File: src/rtl/pc_gen.sv
// ---------------------------------------------------------------------------
// pc_gen -- fetch program-counter generator
//
// Produces the registered fetch PC. Each cycle it either holds (stall),
// steps by INC, or loads a trap / branch target. A redirect that arrives
// while stalled is parked in a one-entry pending register and applied on
// the first non-stalled edge. A pending trap cannot be displaced by a
// later branch.
//
// Ports
//   clk_i       rising-edge clock
//   rst_ni      asynchronous active-low reset
//   stall_i     hold the PC this cycle
//   trap_i      trap redirect request (highest priority)
//   trap_pc_i   trap target
//   redir_i     branch/jump redirect request
//   redir_pc_i  branch/jump target
//   pc_o        current fetch PC
//   flush_o     pulse: pc_o was just loaded from a non-sequential source
//   pending_o   a redirect is parked awaiting stall release
//   misalign_o  pulse: a misaligned target was rejected
//
// Build option
//   PC_GEN_ALIGN_CHECK_EN  defined   : misaligned targets are rejected and
//                                      reported on misalign_o
//                          undefined : target offset bits are cleared and
//                                      the target is used; misalign_o = 0
// ---------------------------------------------------------------------------
module pc_gen #(
    parameter int                    DATA_WIDTH   = 32,
    parameter logic [DATA_WIDTH-1:0] RESET_VECTOR = '0,
    parameter int                    INC          = 4
) (
    input  logic                  clk_i,
    input  logic                  rst_ni,
    input  logic                  stall_i,
    input  logic                  trap_i,
    input  logic [DATA_WIDTH-1:0] trap_pc_i,
    input  logic                  redir_i,
    input  logic [DATA_WIDTH-1:0] redir_pc_i,
    output logic [DATA_WIDTH-1:0] pc_o,
    output logic                  flush_o,
    output logic                  pending_o,
    output logic                  misalign_o
);

    localparam logic [0:0] RUN  = 1'b0;
    localparam logic [0:0] PEND = 1'b1;

    localparam logic [DATA_WIDTH-1:0] OFF_MASK = DATA_WIDTH'(INC - 1);
    localparam logic [DATA_WIDTH-1:0] INC_V    = DATA_WIDTH'(INC);

    logic [0:0]            state_p0;
    logic [DATA_WIDTH-1:0] pc_p0;
    logic                  flush_p0;
    logic                  pend_trap_p0;
    logic [DATA_WIDTH-1:0] pend_pc_p0;

    logic                  trap_ok;
    logic                  redir_ok;
    logic [DATA_WIDTH-1:0] trap_tgt;
    logic [DATA_WIDTH-1:0] redir_tgt;

    logic [0:0]            state_nxt;
    logic [DATA_WIDTH-1:0] pc_nxt;
    logic                  flush_nxt;
    logic                  pend_load;
    logic                  pend_trap_nxt;
    logic [DATA_WIDTH-1:0] pend_pc_nxt;
    logic                  pend_vld;
    logic                  pend_is_trap;

`ifdef PC_GEN_ALIGN_CHECK_EN
    function automatic logic is_aligned(input logic [DATA_WIDTH-1:0] t);
        return (t & OFF_MASK) == '0;
    endfunction

    logic misalign_p0;
    logic misalign_det;

    assign trap_ok   = trap_i  && is_aligned(trap_pc_i);
    assign redir_ok  = redir_i && is_aligned(redir_pc_i);
    assign trap_tgt  = trap_pc_i;
    assign redir_tgt = redir_pc_i;
    // A misaligned redir hidden behind an accepted trap is simply dropped,
    // so only targets that were actually in contention are reported.
    assign misalign_det = (trap_i && !is_aligned(trap_pc_i)) ||
                          (redir_i && !is_aligned(redir_pc_i) && !trap_ok);

    always_ff @(posedge clk_i or negedge rst_ni) begin
        if (!rst_ni) begin
            misalign_p0 <= 1'b0;
        end else begin
            misalign_p0 <= misalign_det;
        end
    end

    assign misalign_o = misalign_p0;
`else
    function automatic logic [DATA_WIDTH-1:0] align_down(input logic [DATA_WIDTH-1:0] t);
        return t & ~OFF_MASK;
    endfunction

    assign trap_ok    = trap_i;
    assign redir_ok   = redir_i;
    assign trap_tgt   = align_down(trap_pc_i);
    assign redir_tgt  = align_down(redir_pc_i);
    assign misalign_o = 1'b0;
`endif

    assign pend_vld     = (state_p0 == PEND);
    assign pend_is_trap = pend_vld && pend_trap_p0;

    always_comb begin
        state_nxt     = state_p0;
        pc_nxt        = pc_p0;
        flush_nxt     = 1'b0;
        pend_load     = 1'b0;
        pend_trap_nxt = pend_trap_p0;
        pend_pc_nxt   = pend_pc_p0;

        if (stall_i) begin
            // Park the highest-priority live request; a parked trap is
            // never displaced by a branch.
            if (trap_ok) begin
                pend_load     = 1'b1;
                pend_trap_nxt = 1'b1;
                pend_pc_nxt   = trap_tgt;
                state_nxt     = PEND;
            end else if (redir_ok && !pend_is_trap) begin
                pend_load     = 1'b1;
                pend_trap_nxt = 1'b0;
                pend_pc_nxt   = redir_tgt;
                state_nxt     = PEND;
            end
        end else begin
            state_nxt = RUN;
            flush_nxt = 1'b1;
            if (trap_ok) begin
                pc_nxt = trap_tgt;
            end else if (pend_is_trap) begin
                pc_nxt = pend_pc_p0;
            end else if (redir_ok) begin
                pc_nxt = redir_tgt;
            end else if (pend_vld) begin
                pc_nxt = pend_pc_p0;
            end else begin
                pc_nxt    = pc_p0 + INC_V;
                flush_nxt = 1'b0;
            end
        end
    end

    // ---- stage p0: architectural PC and control state ----
    always_ff @(posedge clk_i or negedge rst_ni) begin
        if (!rst_ni) begin
            state_p0     <= RUN;
            pc_p0        <= RESET_VECTOR;
            flush_p0     <= 1'b0;
            pend_trap_p0 <= 1'b0;
        end else begin
            state_p0     <= state_nxt;
            pc_p0        <= pc_nxt;
            flush_p0     <= flush_nxt;
            pend_trap_p0 <= pend_trap_nxt;
        end
    end

    // Pending target is qualified by state_p0, so it needs no reset.
    always_ff @(posedge clk_i) begin
        if (pend_load) begin
            pend_pc_p0 <= pend_pc_nxt;
        end
    end

    assign pc_o      = pc_p0;
    assign flush_o   = flush_p0;
    assign pending_o = pend_vld;

endmodule

File: config.mk
export PLATFORM = asap7
export DESIGN_NAME = pc_gen
export DESIGN_NICKNAME = d
export VERILOG_FILES = /design/src/rtl/pc_gen.sv
export SDC_FILE = /design/constraint.sdc
export NUM_CORES = 1
export LEC_CHECK = 0
export BUFFER_PORTS_ARGS = -buffer_cell BUFx2_ASAP7_75t_R
export CORE_ASPECT_RATIO = 0.5
export CORE_UTILIZATION = 40
export CORNER = BC
export DETAILED_ROUTE_END_ITERATION = 10
export MAX_ROUTING_LAYER = M5
export SETUP_SLACK_MARGIN = 15.0
export SLEW_MARGIN = 30
export SYNTH_ARGS = -nofsm -noshare
export SYNTH_HDL_FRONTEND = slang
export SYNTH_SLANG_ARGS = --single-unit
export TNS_END_PERCENT = 1
File: constraint.sdc
# times in ps, capacitances in fF
create_clock -name clk_i -period 640 [get_ports clk_i]
set_input_delay 32 -clock clk_i [delete_from_list [all_inputs] [get_ports clk_i]]
set_output_delay 32 -clock clk_i [all_outputs]
set_load 10 [all_outputs]
File: asap7_excerpts/config.mk
# From asap7/config.mk (excerpt)
# The design's config.mk overrides what is set with ?=.
export DONT_USE_CELLS          = *x1p*_ASAP7* *xp*_ASAP7*
export DONT_USE_CELLS          += SDF* ICG*
export IO_PLACER_H             ?= M4
export IO_PLACER_V             ?= M5
export PLACE_DENSITY ?= 0.60
export MIN_ROUTING_LAYER       ?= M2
export MIN_CLK_ROUTING_LAYER   ?= M4
export MAX_ROUTING_LAYER       ?= M7
File: asap7_excerpts/tech.lef
# From asap7/lef/asap7_tech_1x_201209.lef (excerpt)
LAYER M2
  TYPE ROUTING ;
  DIRECTION HORIZONTAL ;
  WIDTH 0.018 ;
  PITCH 0.045 0.036 ;
END M2
LAYER M3
  TYPE ROUTING ;
  DIRECTION VERTICAL ;
  PITCH 0.036 ;
  WIDTH 0.018 ;
END M3
LAYER M4
  TYPE ROUTING ;
  DIRECTION HORIZONTAL ;
  PITCH 0.048 ;
  WIDTH 0.024 ;
END M4
LAYER M5
  TYPE ROUTING ;
  DIRECTION VERTICAL ;
  PITCH 0.048 ;
  WIDTH 0.024 ;
END M5
LAYER M6
  TYPE ROUTING ;
  DIRECTION HORIZONTAL ;
  PITCH 0.064 ;
  WIDTH 0.032 ;
END M6
LAYER M7
  TYPE ROUTING ;
  DIRECTION VERTICAL ;
  PITCH 0.064 ;
  WIDTH 0.032 ;
  TYPE ROUTING ;
  DIRECTION VERTICAL ;
END M7
# From asap7/lef/asap7sc7p5t_28_R_1x_220121a.lef (excerpt)
SITE asap7sc7p5t
  CLASS CORE ;
  SIZE 0.054 BY 0.270 ;
END asap7sc7p5t
File: asap7_excerpts/setRC.tcl
# From asap7/setRC.tcl (excerpt)
# kohm/um and fF/um, for estimates until the routed wires are extracted.
set_layer_rc -layer M2 -resistance 4.62311E-02 -capacitance 1.84542E-01
set_layer_rc -layer M3 -resistance 3.63251E-02 -capacitance 1.53955E-01
set_layer_rc -layer M4 -resistance 2.03083E-02 -capacitance 1.89434E-01
set_layer_rc -layer M5 -resistance 1.93005E-02 -capacitance 1.71593E-01
set_layer_rc -layer M6 -resistance 1.18619E-02 -capacitance 1.76146E-01
set_layer_rc -layer M7 -resistance 1.25311E-02 -capacitance 1.47030E-01
set_wire_rc -signal -resistance 3.23151E-02 -capacitance 1.73323E-01
set_wire_rc -clock -resistance 5.13971E-02 -capacitance 1.44549E-01
File: asap7_excerpts/cells.lib
/* An excerpt, not the whole library; the values are those that the flow read. It holds, for a
   selection of cell families, the type with the most instances after synthesis of run 1. Some cells
   of the worst setup path after synthesis of run 1 are included. Delay tables are given for some
   arcs of that path, cut to the rows and columns near its slews and loads. Of an arc's conditions,
   only those that set its delay on the path are kept. Units and nominal conditions, the same in
   each file, are given once. Everything else is left out. */
/* asap7/lib/NLDM/asap7sc7p5t_AO_RVT_FF_nldm_211120.lib.gz */
library (asap7sc7p5t_AO_RVT_FF_nldm_211120) {
  delay_model : table_lookup;
  capacitive_load_unit (1,ff);
  leakage_power_unit : "1pW";
  time_unit : "1ps";
  voltage_unit : "1V";
  nom_temperature : 0;
  nom_voltage : 0.77;
  operating_conditions (PVT_0P77V_0C) {
    process : 1;
    temperature : 0;
    voltage : 0.77;
  }
  lu_table_template (delay_template_7x7_x1) {
    variable_1 : input_net_transition;
    variable_2 : total_output_net_capacitance;
  }
  cell (AO221x2_ASAP7_75t_R) {
    area : 0.16038;
    pin (Y) {
      direction : output;
      function : "(A1 * A2) + (B1 * B2) + (C)";
      max_capacitance : 92.16;
      timing () {
        related_pin : "B2";
        timing_sense : positive_unate;
        timing_type : combinational;
        when : "(A1 * !A2 * B1 * !C)";
        cell_fall (delay_template_7x7_x1) {
          index_1 ("5, 10");
          index_2 ("1.44, 2.88, 5.76");
          values ( \
            "24.1876, 27.1272, 31.8806", \
            "25.4126, 28.367, 33.12" \
          );
        }
      }
    }
    pin (A1) {
      direction : input;
      capacitance : 0.523944;
    }
    pin (A2) {
      direction : input;
      capacitance : 0.489429;
    }
    pin (B1) {
      direction : input;
      capacitance : 0.570629;
    }
    pin (B2) {
      direction : input;
      capacitance : 0.537131;
    }
    pin (C) {
      direction : input;
      capacitance : 0.533998;
    }
  }
  cell (AO222x2_ASAP7_75t_R) {
    area : 0.17496;
    pin (Y) {
      direction : output;
      function : "(A1 * A2) + (B1 * B2) + (C1 * C2)";
      max_capacitance : 92.16;
      timing () {
        related_pin : "B2";
        timing_sense : positive_unate;
        timing_type : combinational;
        when : "(A1 * !A2 * B1 * C1 * !C2)";
        cell_fall (delay_template_7x7_x1) {
          index_1 ("5, 10");
          index_2 ("1.44, 2.88");
          values ( \
            "30.3932, 33.5369", \
            "31.5812, 34.7253" \
          );
        }
      }
    }
    pin (A1) {
      direction : input;
      capacitance : 0.612009;
    }
    pin (A2) {
      direction : input;
      capacitance : 0.577875;
    }
    pin (B1) {
      direction : input;
      capacitance : 0.608173;
    }
    pin (B2) {
      direction : input;
      capacitance : 0.561761;
    }
    pin (C1) {
      direction : input;
      capacitance : 0.652363;
    }
    pin (C2) {
      direction : input;
      capacitance : 0.609353;
    }
  }
}
/* asap7/lib/NLDM/asap7sc7p5t_INVBUF_RVT_FF_nldm_220122.lib.gz */
library (asap7sc7p5t_INVBUF_RVT_FF_nldm_211120) {
  lu_table_template (delay_template_7x7_x1) {
    variable_1 : input_net_transition;
    variable_2 : total_output_net_capacitance;
  }
  cell (BUFx2_ASAP7_75t_R) {
    area : 0.0729;
    leakage_power () {
      value : 86.9786;
    }
    pin (Y) {
      direction : output;
      function : "A";
      max_capacitance : 92.16;
    }
    pin (A) {
      direction : input;
      capacitance : 0.577042;
    }
  }
  cell (BUFx6f_ASAP7_75t_R) {
    area : 0.1458;
    pin (Y) {
      direction : output;
      function : "A";
      max_capacitance : 184.32;
      timing () {
        related_pin : "A";
        timing_sense : positive_unate;
        timing_type : combinational;
        cell_fall (delay_template_7x7_x1) {
          index_1 ("10, 20, 40");
          index_2 ("5.76, 11.52");
          values ( \
            "14.9841, 17.745", \
            "18.0847, 20.795", \
            "22.59, 25.426" \
          );
        }
      }
    }
    pin (A) {
      direction : input;
      capacitance : 1.33316;
    }
  }
  cell (INVx1_ASAP7_75t_R) {
    area : 0.04374;
    leakage_power () {
      value : 32.6162;
    }
    pin (Y) {
      direction : output;
      function : "!A";
      max_capacitance : 46.08;
    }
    pin (A) {
      direction : input;
      capacitance : 0.683716;
    }
  }
}
/* asap7/lib/NLDM/asap7sc7p5t_OA_RVT_FF_nldm_211120.lib.gz */
library (asap7sc7p5t_OA_RVT_FF_nldm_211120) {
  lu_table_template (delay_template_7x7_x1) {
    variable_1 : input_net_transition;
    variable_2 : total_output_net_capacitance;
  }
  cell (OA211x2_ASAP7_75t_R) {
    area : 0.11664;
    leakage_power () {
      value : 109.87;
    }
    pin (Y) {
      direction : output;
      function : "(A1 * B * C) + (A2 * B * C)";
      max_capacitance : 92.16;
      timing () {
        related_pin : "B";
        timing_sense : positive_unate;
        timing_type : combinational;
        when : "(A1 * A2 * C)";
        cell_fall (delay_template_7x7_x1) {
          index_1 ("10, 20, 40");
          index_2 ("1.44, 2.88, 5.76");
          values ( \
            "27.1545, 30.0301, 34.6137", \
            "30.2822, 33.1619, 37.7473", \
            "37.2423, 40.0897, 44.6696" \
          );
        }
      }
    }
    pin (A1) {
      direction : input;
      capacitance : 0.541166;
    }
    pin (A2) {
      direction : input;
      capacitance : 0.570419;
    }
    pin (B) {
      direction : input;
      capacitance : 0.437017;
    }
    pin (C) {
      direction : input;
      capacitance : 0.447261;
    }
  }
}
/* asap7/lib/NLDM/asap7sc7p5t_SIMPLE_RVT_FF_nldm_211120.lib.gz */
library (asap7sc7p5t_SIMPLE_RVT_FF_nldm_250407) {
  lu_table_template (delay_template_7x7) {
    variable_1 : input_net_transition;
    variable_2 : total_output_net_capacitance;
  }
  cell (OR3x1_ASAP7_75t_R) {
    area : 0.08748;
    pin (Y) {
      direction : output;
      function : "(A) + (B) + (C)";
      max_capacitance : 46.08;
      timing () {
        related_pin : "B";
        timing_sense : positive_unate;
        timing_type : combinational;
        cell_fall (delay_template_7x7) {
          index_1 ("20, 40");
          index_2 ("0.72, 1.44");
          values ( \
            "22.4748, 25.0305", \
            "25.9875, 28.6273" \
          );
        }
      }
    }
    pin (A) {
      direction : input;
      capacitance : 0.653695;
    }
    pin (B) {
      direction : input;
      capacitance : 0.613187;
    }
    pin (C) {
      direction : input;
      capacitance : 0.646268;
    }
  }
  cell (OR4x1_ASAP7_75t_R) {
    area : 0.10206;
    pin (Y) {
      direction : output;
      function : "(A) + (B) + (C) + (D)";
      max_capacitance : 46.08;
      timing () {
        related_pin : "A";
        timing_sense : positive_unate;
        timing_type : combinational;
        cell_fall (delay_template_7x7) {
          index_1 ("5, 10");
          index_2 ("1.44, 2.88, 5.76");
          values ( \
            "24.5747, 29.284, 37.2037", \
            "25.6279, 30.3266, 38.2458" \
          );
        }
      }
    }
    pin (A) {
      direction : input;
      capacitance : 0.65693;
    }
    pin (B) {
      direction : input;
      capacitance : 0.613645;
    }
    pin (C) {
      direction : input;
      capacitance : 0.612334;
    }
    pin (D) {
      direction : input;
      capacitance : 0.630443;
    }
  }
}
/* asap7/lib/NLDM/asap7sc7p5t_SEQ_RVT_FF_nldm_220123.lib */
library (asap7sc7p5t_SEQ_RVT_FF_nldm_220123) {
  lu_table_template (delay_template_7x7) {
    variable_1 : input_net_transition;
    variable_2 : total_output_net_capacitance;
  }
  cell (DFFASRHQNx1_ASAP7_75t_R) {
    area : 0.37908;
    pin (QN) {
      direction : output;
      function : "IQN";
      max_capacitance : 46.08;
      timing () {
        related_pin : "CLK";
        timing_sense : non_unate;
        timing_type : rising_edge;
        cell_fall (delay_template_7x7) {
          index_1 ("5, 10, 20");
          index_2 ("2.88, 5.76");
          values ( \
            "46.7566, 56.3899", \
            "48.2945, 57.9249", \
            "51.0991, 60.73" \
          );
        }
      }
    }
    pin (CLK) {
      direction : input;
      capacitance : 0.503152;
    }
    pin (D) {
      direction : input;
      capacitance : 0.623429;
    }
    pin (RESETN) {
      direction : input;
      capacitance : 0.802909;
    }
    pin (SETN) {
      direction : input;
      capacitance : 1.16446;
    }
    ff (IQN,IQNN) {
      clear : "!SETN";
      clocked_on : "CLK";
      next_state : "!D";
      preset : "!RESETN";
    }
  }
}
* Use of the excerpt's cells after synthesis of run 1
Cells by type:
- INVx1 | number 77, total area 3.368 um^2
- OA211x2 | number 59, total area 6.882 um^2
- BUFx2 | number 44, total area 3.208 um^2
- DFFASRHQNx1 | number 33, total area 12.510 um^2
- OR3x1 | number 25, total area 2.187 um^2
- OR4x1 | number 18, total area 1.837 um^2
- AO222x2 | number 3, total area 0.525 um^2
- AO221x2 | number 1, total area 0.160 um^2
- BUFx6f | number 1, total area 0.146 um^2
- other types (26) | number 267, total area 34.540 um^2
- all cells | number 528, total area 65.362 um^2

* Slew, load and delay along the worst setup path after synthesis of run 1
OpenSTA, ideal clock, no wires.
Start of the path: kind register to register, clock arrival at the launching flip-flop 0.0 ps
Arcs:
- DFFASRHQNx1 | timing arc CLK to QN, edge in and out rise to fall, input transition 0.0 ps, output load 3.63 fF, arc delay 47.7 ps
- OR5x2 | timing arc D to Y, edge in and out fall to fall, input transition 30.4 ps, output load 4.27 fF, arc delay 48.7 ps
- OR3x1 | timing arc B to Y, edge in and out fall to fall, input transition 21.7 ps, output load 1.33 fF, arc delay 24.9 ps
- BUFx6f | timing arc A to Y, edge in and out fall to fall, input transition 12.3 ps, output load 6.02 fF, arc delay 15.8 ps
- OR4x1 | timing arc A to Y, edge in and out fall to fall, input transition 8.6 ps, output load 1.51 fF, arc delay 25.6 ps
- OA211x2 | timing arc B to Y, edge in and out fall to fall, input transition 14.0 ps, output load 0.56 fF, arc delay 26.7 ps
- AO222x2 | timing arc B2 to Y, edge in and out fall to fall, input transition 9.0 ps, output load 0.53 fF, arc delay 29.4 ps
- AO221x2 | timing arc B2 to Y, edge in and out fall to fall, input transition 8.9 ps, output load 0.62 fF, arc delay 23.5 ps
End of the path: data arrival time 242.3 ps, data required time 634.2 ps, setup slack 391.9 ps

==> results of run 1 <==
-- worst max-delay path: cells and delay by family, from the launching register on --
family / cells / cell delay, ps
AND/OR/NAND/NOR: 3 / 110
buffers and inverters: 1 / 47
AO/OA/AOI/OAI: 2 / 66
flip-flops: 1 / 118
-- synthesized netlist by cell type, drive strengths merged --
master     instances
INV               77
OA211             59
BUF               46
NAND2             42
AOI21             39
DFFASRHQN         33
AO21              31
DFFHQN            30
OR3               26
OAI21             22
OR4               21
OA21              17
AO221             13
XNOR2             11
AND2              10
AND3               9
NOR2               6
AOI22              5
OAI22              5
OR2                5
AO22               4
AOI221             4
AO222              3
AO32               3
OR5                3
AND4               1
AOI211             1
TIEHI              1
TIELO              1
-- per-layer routing --
metal  share of wire (%)  wire length (µm)  GRT usage, %  vias to the layer above
M5                   2.8                52          2.18                        0
M6                     0                 0             -                        0
M2                    46               845          26.3                     3186
M4                   7.4               136          2.23                       71
M3                    44               806          18.2                      356
M1                     -                 -             -                     2045
M7                     0                 0             -                        -
-- cells by family (layout without fill, tap and decap cells) --
| family | after synthesis | count (layout) | share of synthesized area, % |
|---|---|---|---|
| AND/OR/NAND/NOR | 123 | 123 | 17.2 |
| XOR/XNOR | 11 | 11 | 2.70 |
| other | 2 | 36 | 0.134 |
| flip-flops | 63 | 63 | 32.5 |
| AO/OA/AOI/OAI | 206 | 206 | 37.0 |
| buffers and inverters | 123 | 195 | 10.4 |
-- per-stage QoR --
step                      utilization [%]  cell area (µm²)  worst slack, ps  power [µW]  instances
final                                46.4             74.5              269         496        700
after global routing                 46.4             74.5              264         510        700
after CTS                            46.4             74.5              278         496        700
after detailed placement             45.2             72.7              275         385        682
after global placement               45.2             72.7              276         384        682
after floorplan                         -             66.8              392         347        562
-- sequential cells by signal (all words and copies together) (netlist names) --
name and flops:
pending_o 1, pc_o 30, pend_trap_p0 1, pend_pc_p0 30, flush_o 1
-- final timing paths --
kind,end,slack (ps)
min in group clk_i,pc_o[10]$_DFFE_PN0N_,9
max in group asynchronous,pc_o[25]$_DFFE_PN0N_,607
worst min-delay path,pc_o[8]$_DFFE_PN0N_,4
worst max-delay path,pend_pc_p0[18]$_DFFE_PP_,269
worst min register to register,pend_pc_p0[2]$_DFFE_PP_,36
worst max register to register,pend_pc_p0[18]$_DFFE_PP_,269
-- repair_timing --
action                                 4_1_cts  5_1_grt
hold buffers                                 2        0
setup buffers                                0        0
endpoints found under the hold margin        2        0
-- cell type report --
cell class | count | area (µm²) | share of cell area (%)
tie | 36 | 1.57 | 2.11
inverter | 77 | 3.37 | 4.52
timing repair buffer | 102 | 7.49 | 10.1
sequential | 63 | 21.3 | 28.5
clock inverter | 2 | 0.146 | 0.196
clock buffer | 14 | 1.53 | 2.05
tap | 66 | 1.92 | 2.58
multi-input combinational | 340 | 37.2 | 49.9
-- power by group through the flow --
stage | registers, µW | logic [µW] | clock network (µW)
after CTS | 200 | 182 | 115
after detailed placement | 204 | 181 | 0
after global routing | 202 | 188 | 119
final | 200 | 182 | 114
after global placement | 203 | 180 | 0
after floorplan | 193 | 154 | 0
==> flow_summary.json, run 1 <==
{
  "num_antenna_cells": 0,
  "final_cell_mix": "BUFx2, INVx1, OA211x2",
  "min_period_ps": 371,
  "ir_drop_mv": 1.33,
  "crit_arrival_ps": 411,
  "avgSynthCellArea_um2": 0.124,
  "power.switching_uw": 197,
  "path_clk_slew_ps": 16,
  "cts_max_path_buffers": 2,
  "powerDensity_nw_per_um2": 6660,
  "dieHeight_um": 11.0,
  "num_vias": 5658,
  "fin_tns_setup_ps": 0,
  "track_usage_pct": 13.0,
  "dp_hpwl_um": 1250,
  "swShare_pct": 39.7,
  "cts_tree": "built",
  "wl_per_cell_um": 2.63,
  "status": "finished, final reports clean",
  "numCtsBuffers": 9,
  "slew_viol_final": 0,
  "cts_resized": 0,
  "critical_path_class": "reg2reg",
  "synthTopCellsByArea": "DFFASRHQNx1, DFFHQNx1, OA211x2",
  "fill_cells": 928,
  "setup_viol_count_final": 0,
  "finalWirelength_um": 1840,
  "ys_seq_elements": 63,
  "worstSetupEndpointType": "flip-flop",
  "ant_nets": 0,
  "drcViolationCount": 0,
  "grt_pass1_wl_um": 2760,
  "core_area_um2": 161,
  "post-route-period-util_pct": 58.0,
  "grt_pass1_vias": 5090,
  "row_count": 33,
  "die_w_um": 20.1,
  "critical_path.max_stage_delay_ps": 118,
  "vias_per_cell": 8.08,
  "rsz0062_at_grt": "no",
  "p_int_uw": 299,
  "cts_max_level": 3,
  "crit-reg2reg-launch": "pending_o$_DFFE_PN0P_",
  "syn_area_um2": 65.4,
  "cp_max_fo": 30,
  "maxCapViolCount": 0,
  "combPwrFrac_pct": 36.7,
  "cp.required_ps": 680,
  "path_cells": "OR2x2, AND2x2, OAI21x1, BUFx3, NAND2x1, OA21x2",
  "drive_above_1_share_pct": 36.1,
  "io_buffers": 96,
  "power_frac_seq_pct": 40.3,
  "startpoint_type": "flip-flop",
  "critPathSlowestCell": "DFFASRHQNx1",
  "synth_cells": 528,
  "clock-sinks": 63,
  "initial_core_util_pct": 40.7,
  "hold_viol": 0,
  "yosys.cell_types.count": 35,
  "clockPowerShare_pct": 23.0,
  "max_slew_margin_pct": 38.3,
  "layout.nets": 698,
  "synthToLayoutAreaGrowth_pct": 14.0,
  "die_area_um2": 222,
  "worst_slew_pin_slew_ps": 197,
  "place_congestion": 0.625,
  "first_pass_iters": 3,
  "synth_top_area_cell": "DFFASRHQNx1",
  "cts_root_buffer": "BUFx4",
  "yosysTopAreaCellShare_pct": 19.1,
  "max_freq_ghz": 2.69,
  "yosysWarnings": 1,
  "overflow": 0,
  "drtIter0Drc": 126,
  "worstRegToRegCells": 6,
  "skew_ps": 3.28,
  "grt_start_max_net_pins": 49,
  "ios": 104,
  "hp-class": "in2async",
  "worstSkewPairLatency_ps": 47,
  "hold_slack_ps": 3.74,
  "yosysSeqAreaShare_pct": 32.5,
  "crit_start": "pending_o$_DFFE_PN0P_",
  "p_leak_uw": 0.0385,
  "final_common_cell": "BUFx2"
}
(Power assumes the default switching activity.)
==> inputs of run 2 (changes only) <==
--- a/config.mk
+++ b/config.mk
@@ -5,6 +5,7 @@
 export SDC_FILE = /design/constraint.sdc
 export NUM_CORES = 1
 export LEC_CHECK = 0
+export ABC_AREA = 1
 export BUFFER_PORTS_ARGS = -buffer_cell BUFx2_ASAP7_75t_R
 export CORE_ASPECT_RATIO = 0.5
 export CORE_UTILIZATION = 40
==> constraint.sdc (replaced) <==
# times in ps, capacitances in fF
create_clock -name clk_i -period 328 [get_ports clk_i]
set_input_delay 16.4 -clock clk_i [delete_from_list [all_inputs] [get_ports clk_i]]
set_output_delay 16.4 -clock clk_i [all_outputs]
set_load 10 [all_outputs]
==> flow_summary.json, run 2 <==
{
  "place_congestion": 0.625,
  "synthToLayoutAreaGrowth_pct": 19.4,
  "wl_per_cell_um": 2.06,
  "cts_setup_buffers": 0,
  "ys_seq_elements": 63,
  "worstSkewPairLatency_ps": 49,
  "synth_top_area_cell": "DFFASRHQNx1",
  "numCtsBuffers": 9,
  "synthSimpleGateAreaFrac_pct": 30.6,
  "synth_fa_ha_area_share_pct": 0,
  "yosysWarnings": 1,
  "critical_path_class": "reg2reg",
  "status": "finished, final reports clean",
  "p_leak_uw": 0.0493,
  "cts_tree": "built",
  "fin_tns_setup_ps": 0,
  "synth_common_cells": "NOR2x1, AO21x1, AND2x2",
  "initial_core_util_pct": 40.6,
  "cp.required_ps": 363,
  "crit_start": "pc_o[8]$_DFFE_PN0N_",
  "hp-class": "in2reg",
  "critical_path.max_stage_delay_ps": 66,
  "grt_start_max_net_pins": 40,
  "grt_pass1_vias": 6234,
  "num_vias": 6478,
  "cts_resized": 0,
  "track_usage_pct": 12.1,
  "die_area_um2": 256,
  "io_buffers": 96,
  "yosysMostFrequentCell": "NOR2x1",
  "cts_root_buffer": "BUFx4",
  "ir_drop_mv": 2.62,
  "worst_slew_pin_slew_ps": 119,
  "final_cell_mix": "BUFx2, NOR2x1, AO21x1",
  "hp-start": "redir_pc_i[27]",
  "swShare_pct": 41.6,
  "slew_viol_final": 0,
  "vias_per_cell": 6.98,
  "synth-main-ff-cell": "DFFASRHQNx1",
  "max_slew_margin_pct": 62.7,
  "avgSynthCellArea_um2": 0.115,
  "postCtsHoldBufs": 69,
  "ios": 104,
  "max_freq_ghz": 4.04,
  "dieHeight_um": 11.8,
  "yosysSeqAreaShare_pct": 27.5,
  "power.switching_uw": 437,
  "clock-sinks": 63,
  "yosysTopAreaCellShare_pct": 16.2,
  "layout.nets": 920,
  "placed_cells": 843,
  "synth_cells": 672,
  "dp_hpwl_um": 1370,
  "rsz0062_at_grt": "no",
  "combPwrFrac_pct": 42.8,
  "overflow": 0,
  "synth_comb_area_leader": "compound AO/OA/AOI/OAI gates",
  "hold_slack_ps": 2.86,
  "min_period_ps": 247,
  "p_int_uw": 614,
  "syn_area_um2": 77.3,
  "finalWirelength_um": 1910,
  "setup_viol_count_final": 0,
  "synth-compound-area-share_pct": 33.0,
  "cts_max_level": 3,
  "async_reset_ff_share_pct": 52.4,
  "grt_pass1_wl_um": 3020,
  "power_frac_seq_pct": 36.0,
  "crit_arrival_ps": 282,
  "power_uw": 1050,
  "die_w_um": 21.7,
  "fin_cells": 928,
  "fill_cells": 1081,
  "maxCapViolCount": 0,
  "yosys.cell_types.count": 32,
  "hold_viol": 0,
  "crit_top_cell": "AOI21x1",
  "crit-reg2reg-launch": "pc_o[8]$_DFFE_PN0N_",
  "skew_ps": 3.92,
  "path_cells": "NOR2x1, NAND2x1, NOR2x2, NAND2x2, INVx3, AOI21x1, NAND2x1, AOI21x1, OAI21x1, AOI21x1, BUFx2",
  "powerDensity_nw_per_um2": 11400,
  "worstSetupEndpointType": "flip-flop",
  "multi_input_area_um2": 49.5,
  "synthXorXnorAreaFrac_pct": 0.415,
  "path_clk_slew_ps": 19,
  "synthTopCellsByArea": "DFFASRHQNx1, NOR2x1, DFFHQNx1",
  "critPathSlowestCell": "DFFASRHQNx1",
  "ant_nets": 0,
  "cts_max_path_buffers": 2,
  "drive_above_1_share_pct": 34.7,
  "drtIter0Drc": 77,
  "row_count": 36,
  "final_common_cell": "BUFx2",
  "layout.area.seq_um2": 21.3,
  "final_util_pct": 48.4,
  "core_area_um2": 191,
  "cp_max_fo": 8,
  "first_pass_iters": 3,
  "drcViolationCount": 0,
  "post-route-period-util_pct": 75.4,
  "clockPowerShare_pct": 21.2,
  "startpoint_type": "flip-flop",
  "num_antenna_cells": 0
}
[run 2: changes by cell type after synthesis, moves of 25 or more]
| cell | previous run | this run |
|---|---|---|
| AND2x2 | 10 | 68 |
| AO21x1 | 31 | 91 |
| AOI21x1 | 39 | 67 |
| NOR2x1 | 6 | 112 |
| OA211x2 | 59 | 1 |
| OAI21x1 | 22 | 48 |
| OR3x1 | 25 | 0 |
[run 2: layout make-up]
class,instances,area share (%)
Multi-Input combinational cell,499,53.7
Sequential cell,63,23.0
Timing Repair Buffer,177,14.3
Inverter,65,3.21
Tap cell,72,2.27
Tie cell,36,1.71
Clock buffer,14,1.66
Clock inverter,2,0.158
[run 2: worst paths after layout]
kind                                             to  slack, ps  cells past startpoint
setup / recovery               pc_o[21]$_DFFE_PN0N_         81                     11
hold / removal             pend_pc_p0[27]$_DFFE_PP_          3                      4
setup reg to reg               pc_o[21]$_DFFE_PN0N_         81                     11
hold reg to reg            pend_trap_p0$_DFFE_PN0P_         42                      1
max in group asynchronous      pc_o[20]$_DFFE_PN0N_        266                      4
min in group asynchronous      pc_o[17]$_DFFE_PN0N_         11                      3
[run 2: logic make-up after synthesis]
logic type,count (synthesis)
simple gates,260
compound gates,237
buf+inv,108
flops,63
xor+xnor,2
other cells,2
[run 2: per-layer routing]
layer | global-route usage (%) | up-vias | wire length [µm]
M4 | 2.86 | 85 | 170
M1 | - | 2512 | -
M7 | - | - | 0
M2 | 22.0 | 3487 | 807
M3 | 18.2 | 394 | 862
M5 | 2.13 | 0 | 70
M6 | - | 0 | 0
[run 2: power groups by stage]
stage	Clock (µW)	Sequential [µW]	Combinational [µW]
2_1_floorplan	0	375	361
3_3_place_gp	0	385	422
3_5_place_dp	0	386	424
4_1_cts	227	378	450
5_1_grt	234	382	469
6_report	223	378	450
[run 2: worst max-delay path, delay by kind of cell (launching register included)]
family          cells  cell delay [ps]
flops               1               66
compound gates      4               41
buf+inv             2               26
simple gates        5               95
[run 2: metrics by stage]
step                setup WS [ps]  area, µm²
finish                       80.8       92.3
global route                 71.6       92.3
CTS                          84.8       92.3
detailed placement           99.8       85.6
global placement              103       85.6
floorplan                     120       78.8
==> inputs of run 3 (changes only) <==
==> constraint.sdc (replaced) <==
# times in ps, capacitances in fF
create_clock -name clk_i -period 210 [get_ports clk_i]
set_input_delay 10.5 -clock clk_i [delete_from_list [all_inputs] [get_ports clk_i]]
set_output_delay 10.5 -clock clk_i [all_outputs]
set_load 10 [all_outputs]
==> flow_summary.json, run 3 (synthesized netlist as in run 2, its figures left out) <==
{
  "wl_per_cell_um": 2.06,
  "drcViolationCount": 0,
  "place_congestion": 0.643,
  "finalInstanceArea_um2": 99.3,
  "io_buffers": 96,
  "grt_start_max_net_pins": 67,
  "die_w_um": 21.7,
  "num_antenna_cells": 0,
  "startpoint_type": "flip-flop",
  "cts_tree": "built",
  "synthToLayoutAreaGrowth_pct": 28.4,
  "critical_path_class": "reg2reg",
  "clock-sinks": 63,
  "cp.required_ps": 243,
  "fin_cells": 1008,
  "layout.area.seq_um2": 21.3,
  "path_depth": 11,
  "dp_hpwl_um": 1480,
  "placed_area_um2": 89.1,
  "critical-path-top-delay-family": "simple AND/OR/NAND/NOR gates",
  "ant_nets": 0,
  "p_leak_uw": 0.0552,
  "setup_viol_count_final": 0,
  "cts_max_level": 3,
  "final_cell_mix": "BUFx2, NOR2x1, AO21x1",
  "hp-class": "in2reg",
  "ir_drop_mv": 3.98,
  "cp_max_fo": 5,
  "powerDensity_nw_per_um2": 17000,
  "maxCapViolCount": 0,
  "worst_slew_pin_slew_ps": 102,
  "route.m3.wl_um": 954,
  "crit_arrival_ps": 236,
  "final_common_cell": "BUFx2",
  "placed_cells": 878,
  "worstRegToRegCells": 11,
  "path_clk_slew_ps": 16,
  "cts_root_buffer": "BUFx4",
  "initial_core_util_pct": 40.6,
  "path_cells": "NOR2x1, BUFx3, NAND2x1, NOR2x1, NAND2x1, BUFx3, NAND2x1, NAND3x1, AOI21x1, OAI21x1, AOI21x1",
  "wl_m4_um": 171,
  "worstSetupEndpointType": "flip-flop",
  "ios": 104,
  "fill_cells": 1093,
  "fin_tns_setup_ps": 0,
  "crit_top_cell": "NAND2x1",
  "grt_pass1_vias": 6752,
  "numCtsBuffers": 9,
  "critPathSlowestCell": "DFFASRHQNx1",
  "skew_ps": 3.31,
  "overflow": 0,
  "rsz0062_at_grt": "yes",
  "crit_buf_inv": 2,
  "status": "finished, final reports clean",
  "row_count": 36,
  "max_freq_ghz": 4.93,
  "min_period_ps": 203,
  "track_usage_pct": 13.2,
  "core_area_um2": 191,
  "worstSkewPairLatency_ps": 47,
  "hold_depth": 5,
  "slew_viol_final": 0,
  "grt_pass1_wl_um": 3290,
  "first_pass_iters": 4,
  "max_slew_margin_pct": 68.2,
  "wl_m2_um": 867,
  "num_vias": 6852,
  "vias_per_cell": 6.80,
  "dieHeight_um": 11.8,
  "layout.nets": 1001,
  "die_area_um2": 256,
  "drive_above_1_share_pct": 40.7,
  "finalWirelength_um": 2070,
  "critical_path.max_stage_delay_ps": 58,
  "hold_viol": 0,
  "post-route-period-util_pct": 96.7,
  "multi_input_area_um2": 49.6,
  "cts_max_path_buffers": 2,
  "drtIter0Drc": 122
}
## run 3: changes by cell type in the layout (fill, tap and decap cells not counted), moves of 2 or more
cell and delta:
BUFx2 +36, BUFx3 +40, BUFx6f +6, INVx1 -3
INVx2 +2
## run 3: repair_timing
| item | 4_1_cts | 5_1_grt |
|---|---|---|
| resized for setup | 4 | 0 |
| pin swaps | 12 | 7 |
| hold buffers | 103 | 1 |
| endpoints found under the hold margin | 93 | 1 |
| setup buffers | 10 | 1 |
| endpoints found under the setup margin | 24 | 32 |
## run 3: final timing paths
| check | start | end | slack, ps |
|---|---|---|---|
| hold reg to reg | pend_trap_p0$_DFFE_PN0P_ | pend_trap_p0$_DFFE_PN0P_ | 41 |
| hold / removal | trap_pc_i[30] | pc_o[30]$_DFFE_PN0N_ | 2 |
| min in group asynchronous | rst_ni | pc_o[29]$_DFFE_PN0N_ | 4 |
| setup reg to reg | pc_o[12]$_DFFE_PN0N_ | pc_o[17]$_DFFE_PN0N_ | 7 |
| max in group asynchronous | rst_ni | pc_o[26]$_DFFE_PN0N_ | 146 |
| setup / recovery | pc_o[12]$_DFFE_PN0N_ | pc_o[17]$_DFFE_PN0N_ | 7 |
## run 3: cell type report
cell class	count	share of cell area (%)
multi-input combinational	499	50.0
sequential	63	21.4
timing repair buffer	258	20.3
inverter	65	3.04
tap	72	2.11
clock buffer	15	1.62
tie	36	1.59
## run 3: routing by layer
metal  track usage (%)  share of wire [%]  vias to the layer above
M7                   -                  0                        -
M6                   -                  0                        0
M5                2.38                3.9                        0
M4                2.96                8.2                       79
M3                20.0                 46                      362
M2                24.1                 42                     3738
M1                   -                  -                     2673
## run 3: worst min-delay path, cell delays in order
cell and delay (ps):
BUFx2 10, BUFx2 12, AND2x2 14, NOR2x1 8
AOI21x1 7
## run 3: per-stage QoR
stage / total power (µW) / utilization [%] / worst slack [ps] / hold slack (ps)
5_1_grt: 1750 / 52.1 / 1.23 / 0.111
4_1_cts: 1690 / 52.0 / 8.59 / 0.0782
3_3_place_gp: 1300 / 46.7 / 5.59 / 34.8
6_report: 1690 / 52.1 / 6.98 / 1.96
3_5_place_dp: 1310 / 46.7 / 3.28 / 33.8
2_1_floorplan: 1150 / - / 9.01 / -6.40
## run 3: where the power goes
part           leakage (µW)  switching [µW]  internal [µW]
clock network       0.00122             166            175
logic                0.0453             456            324
registers           0.00866            68.3            502
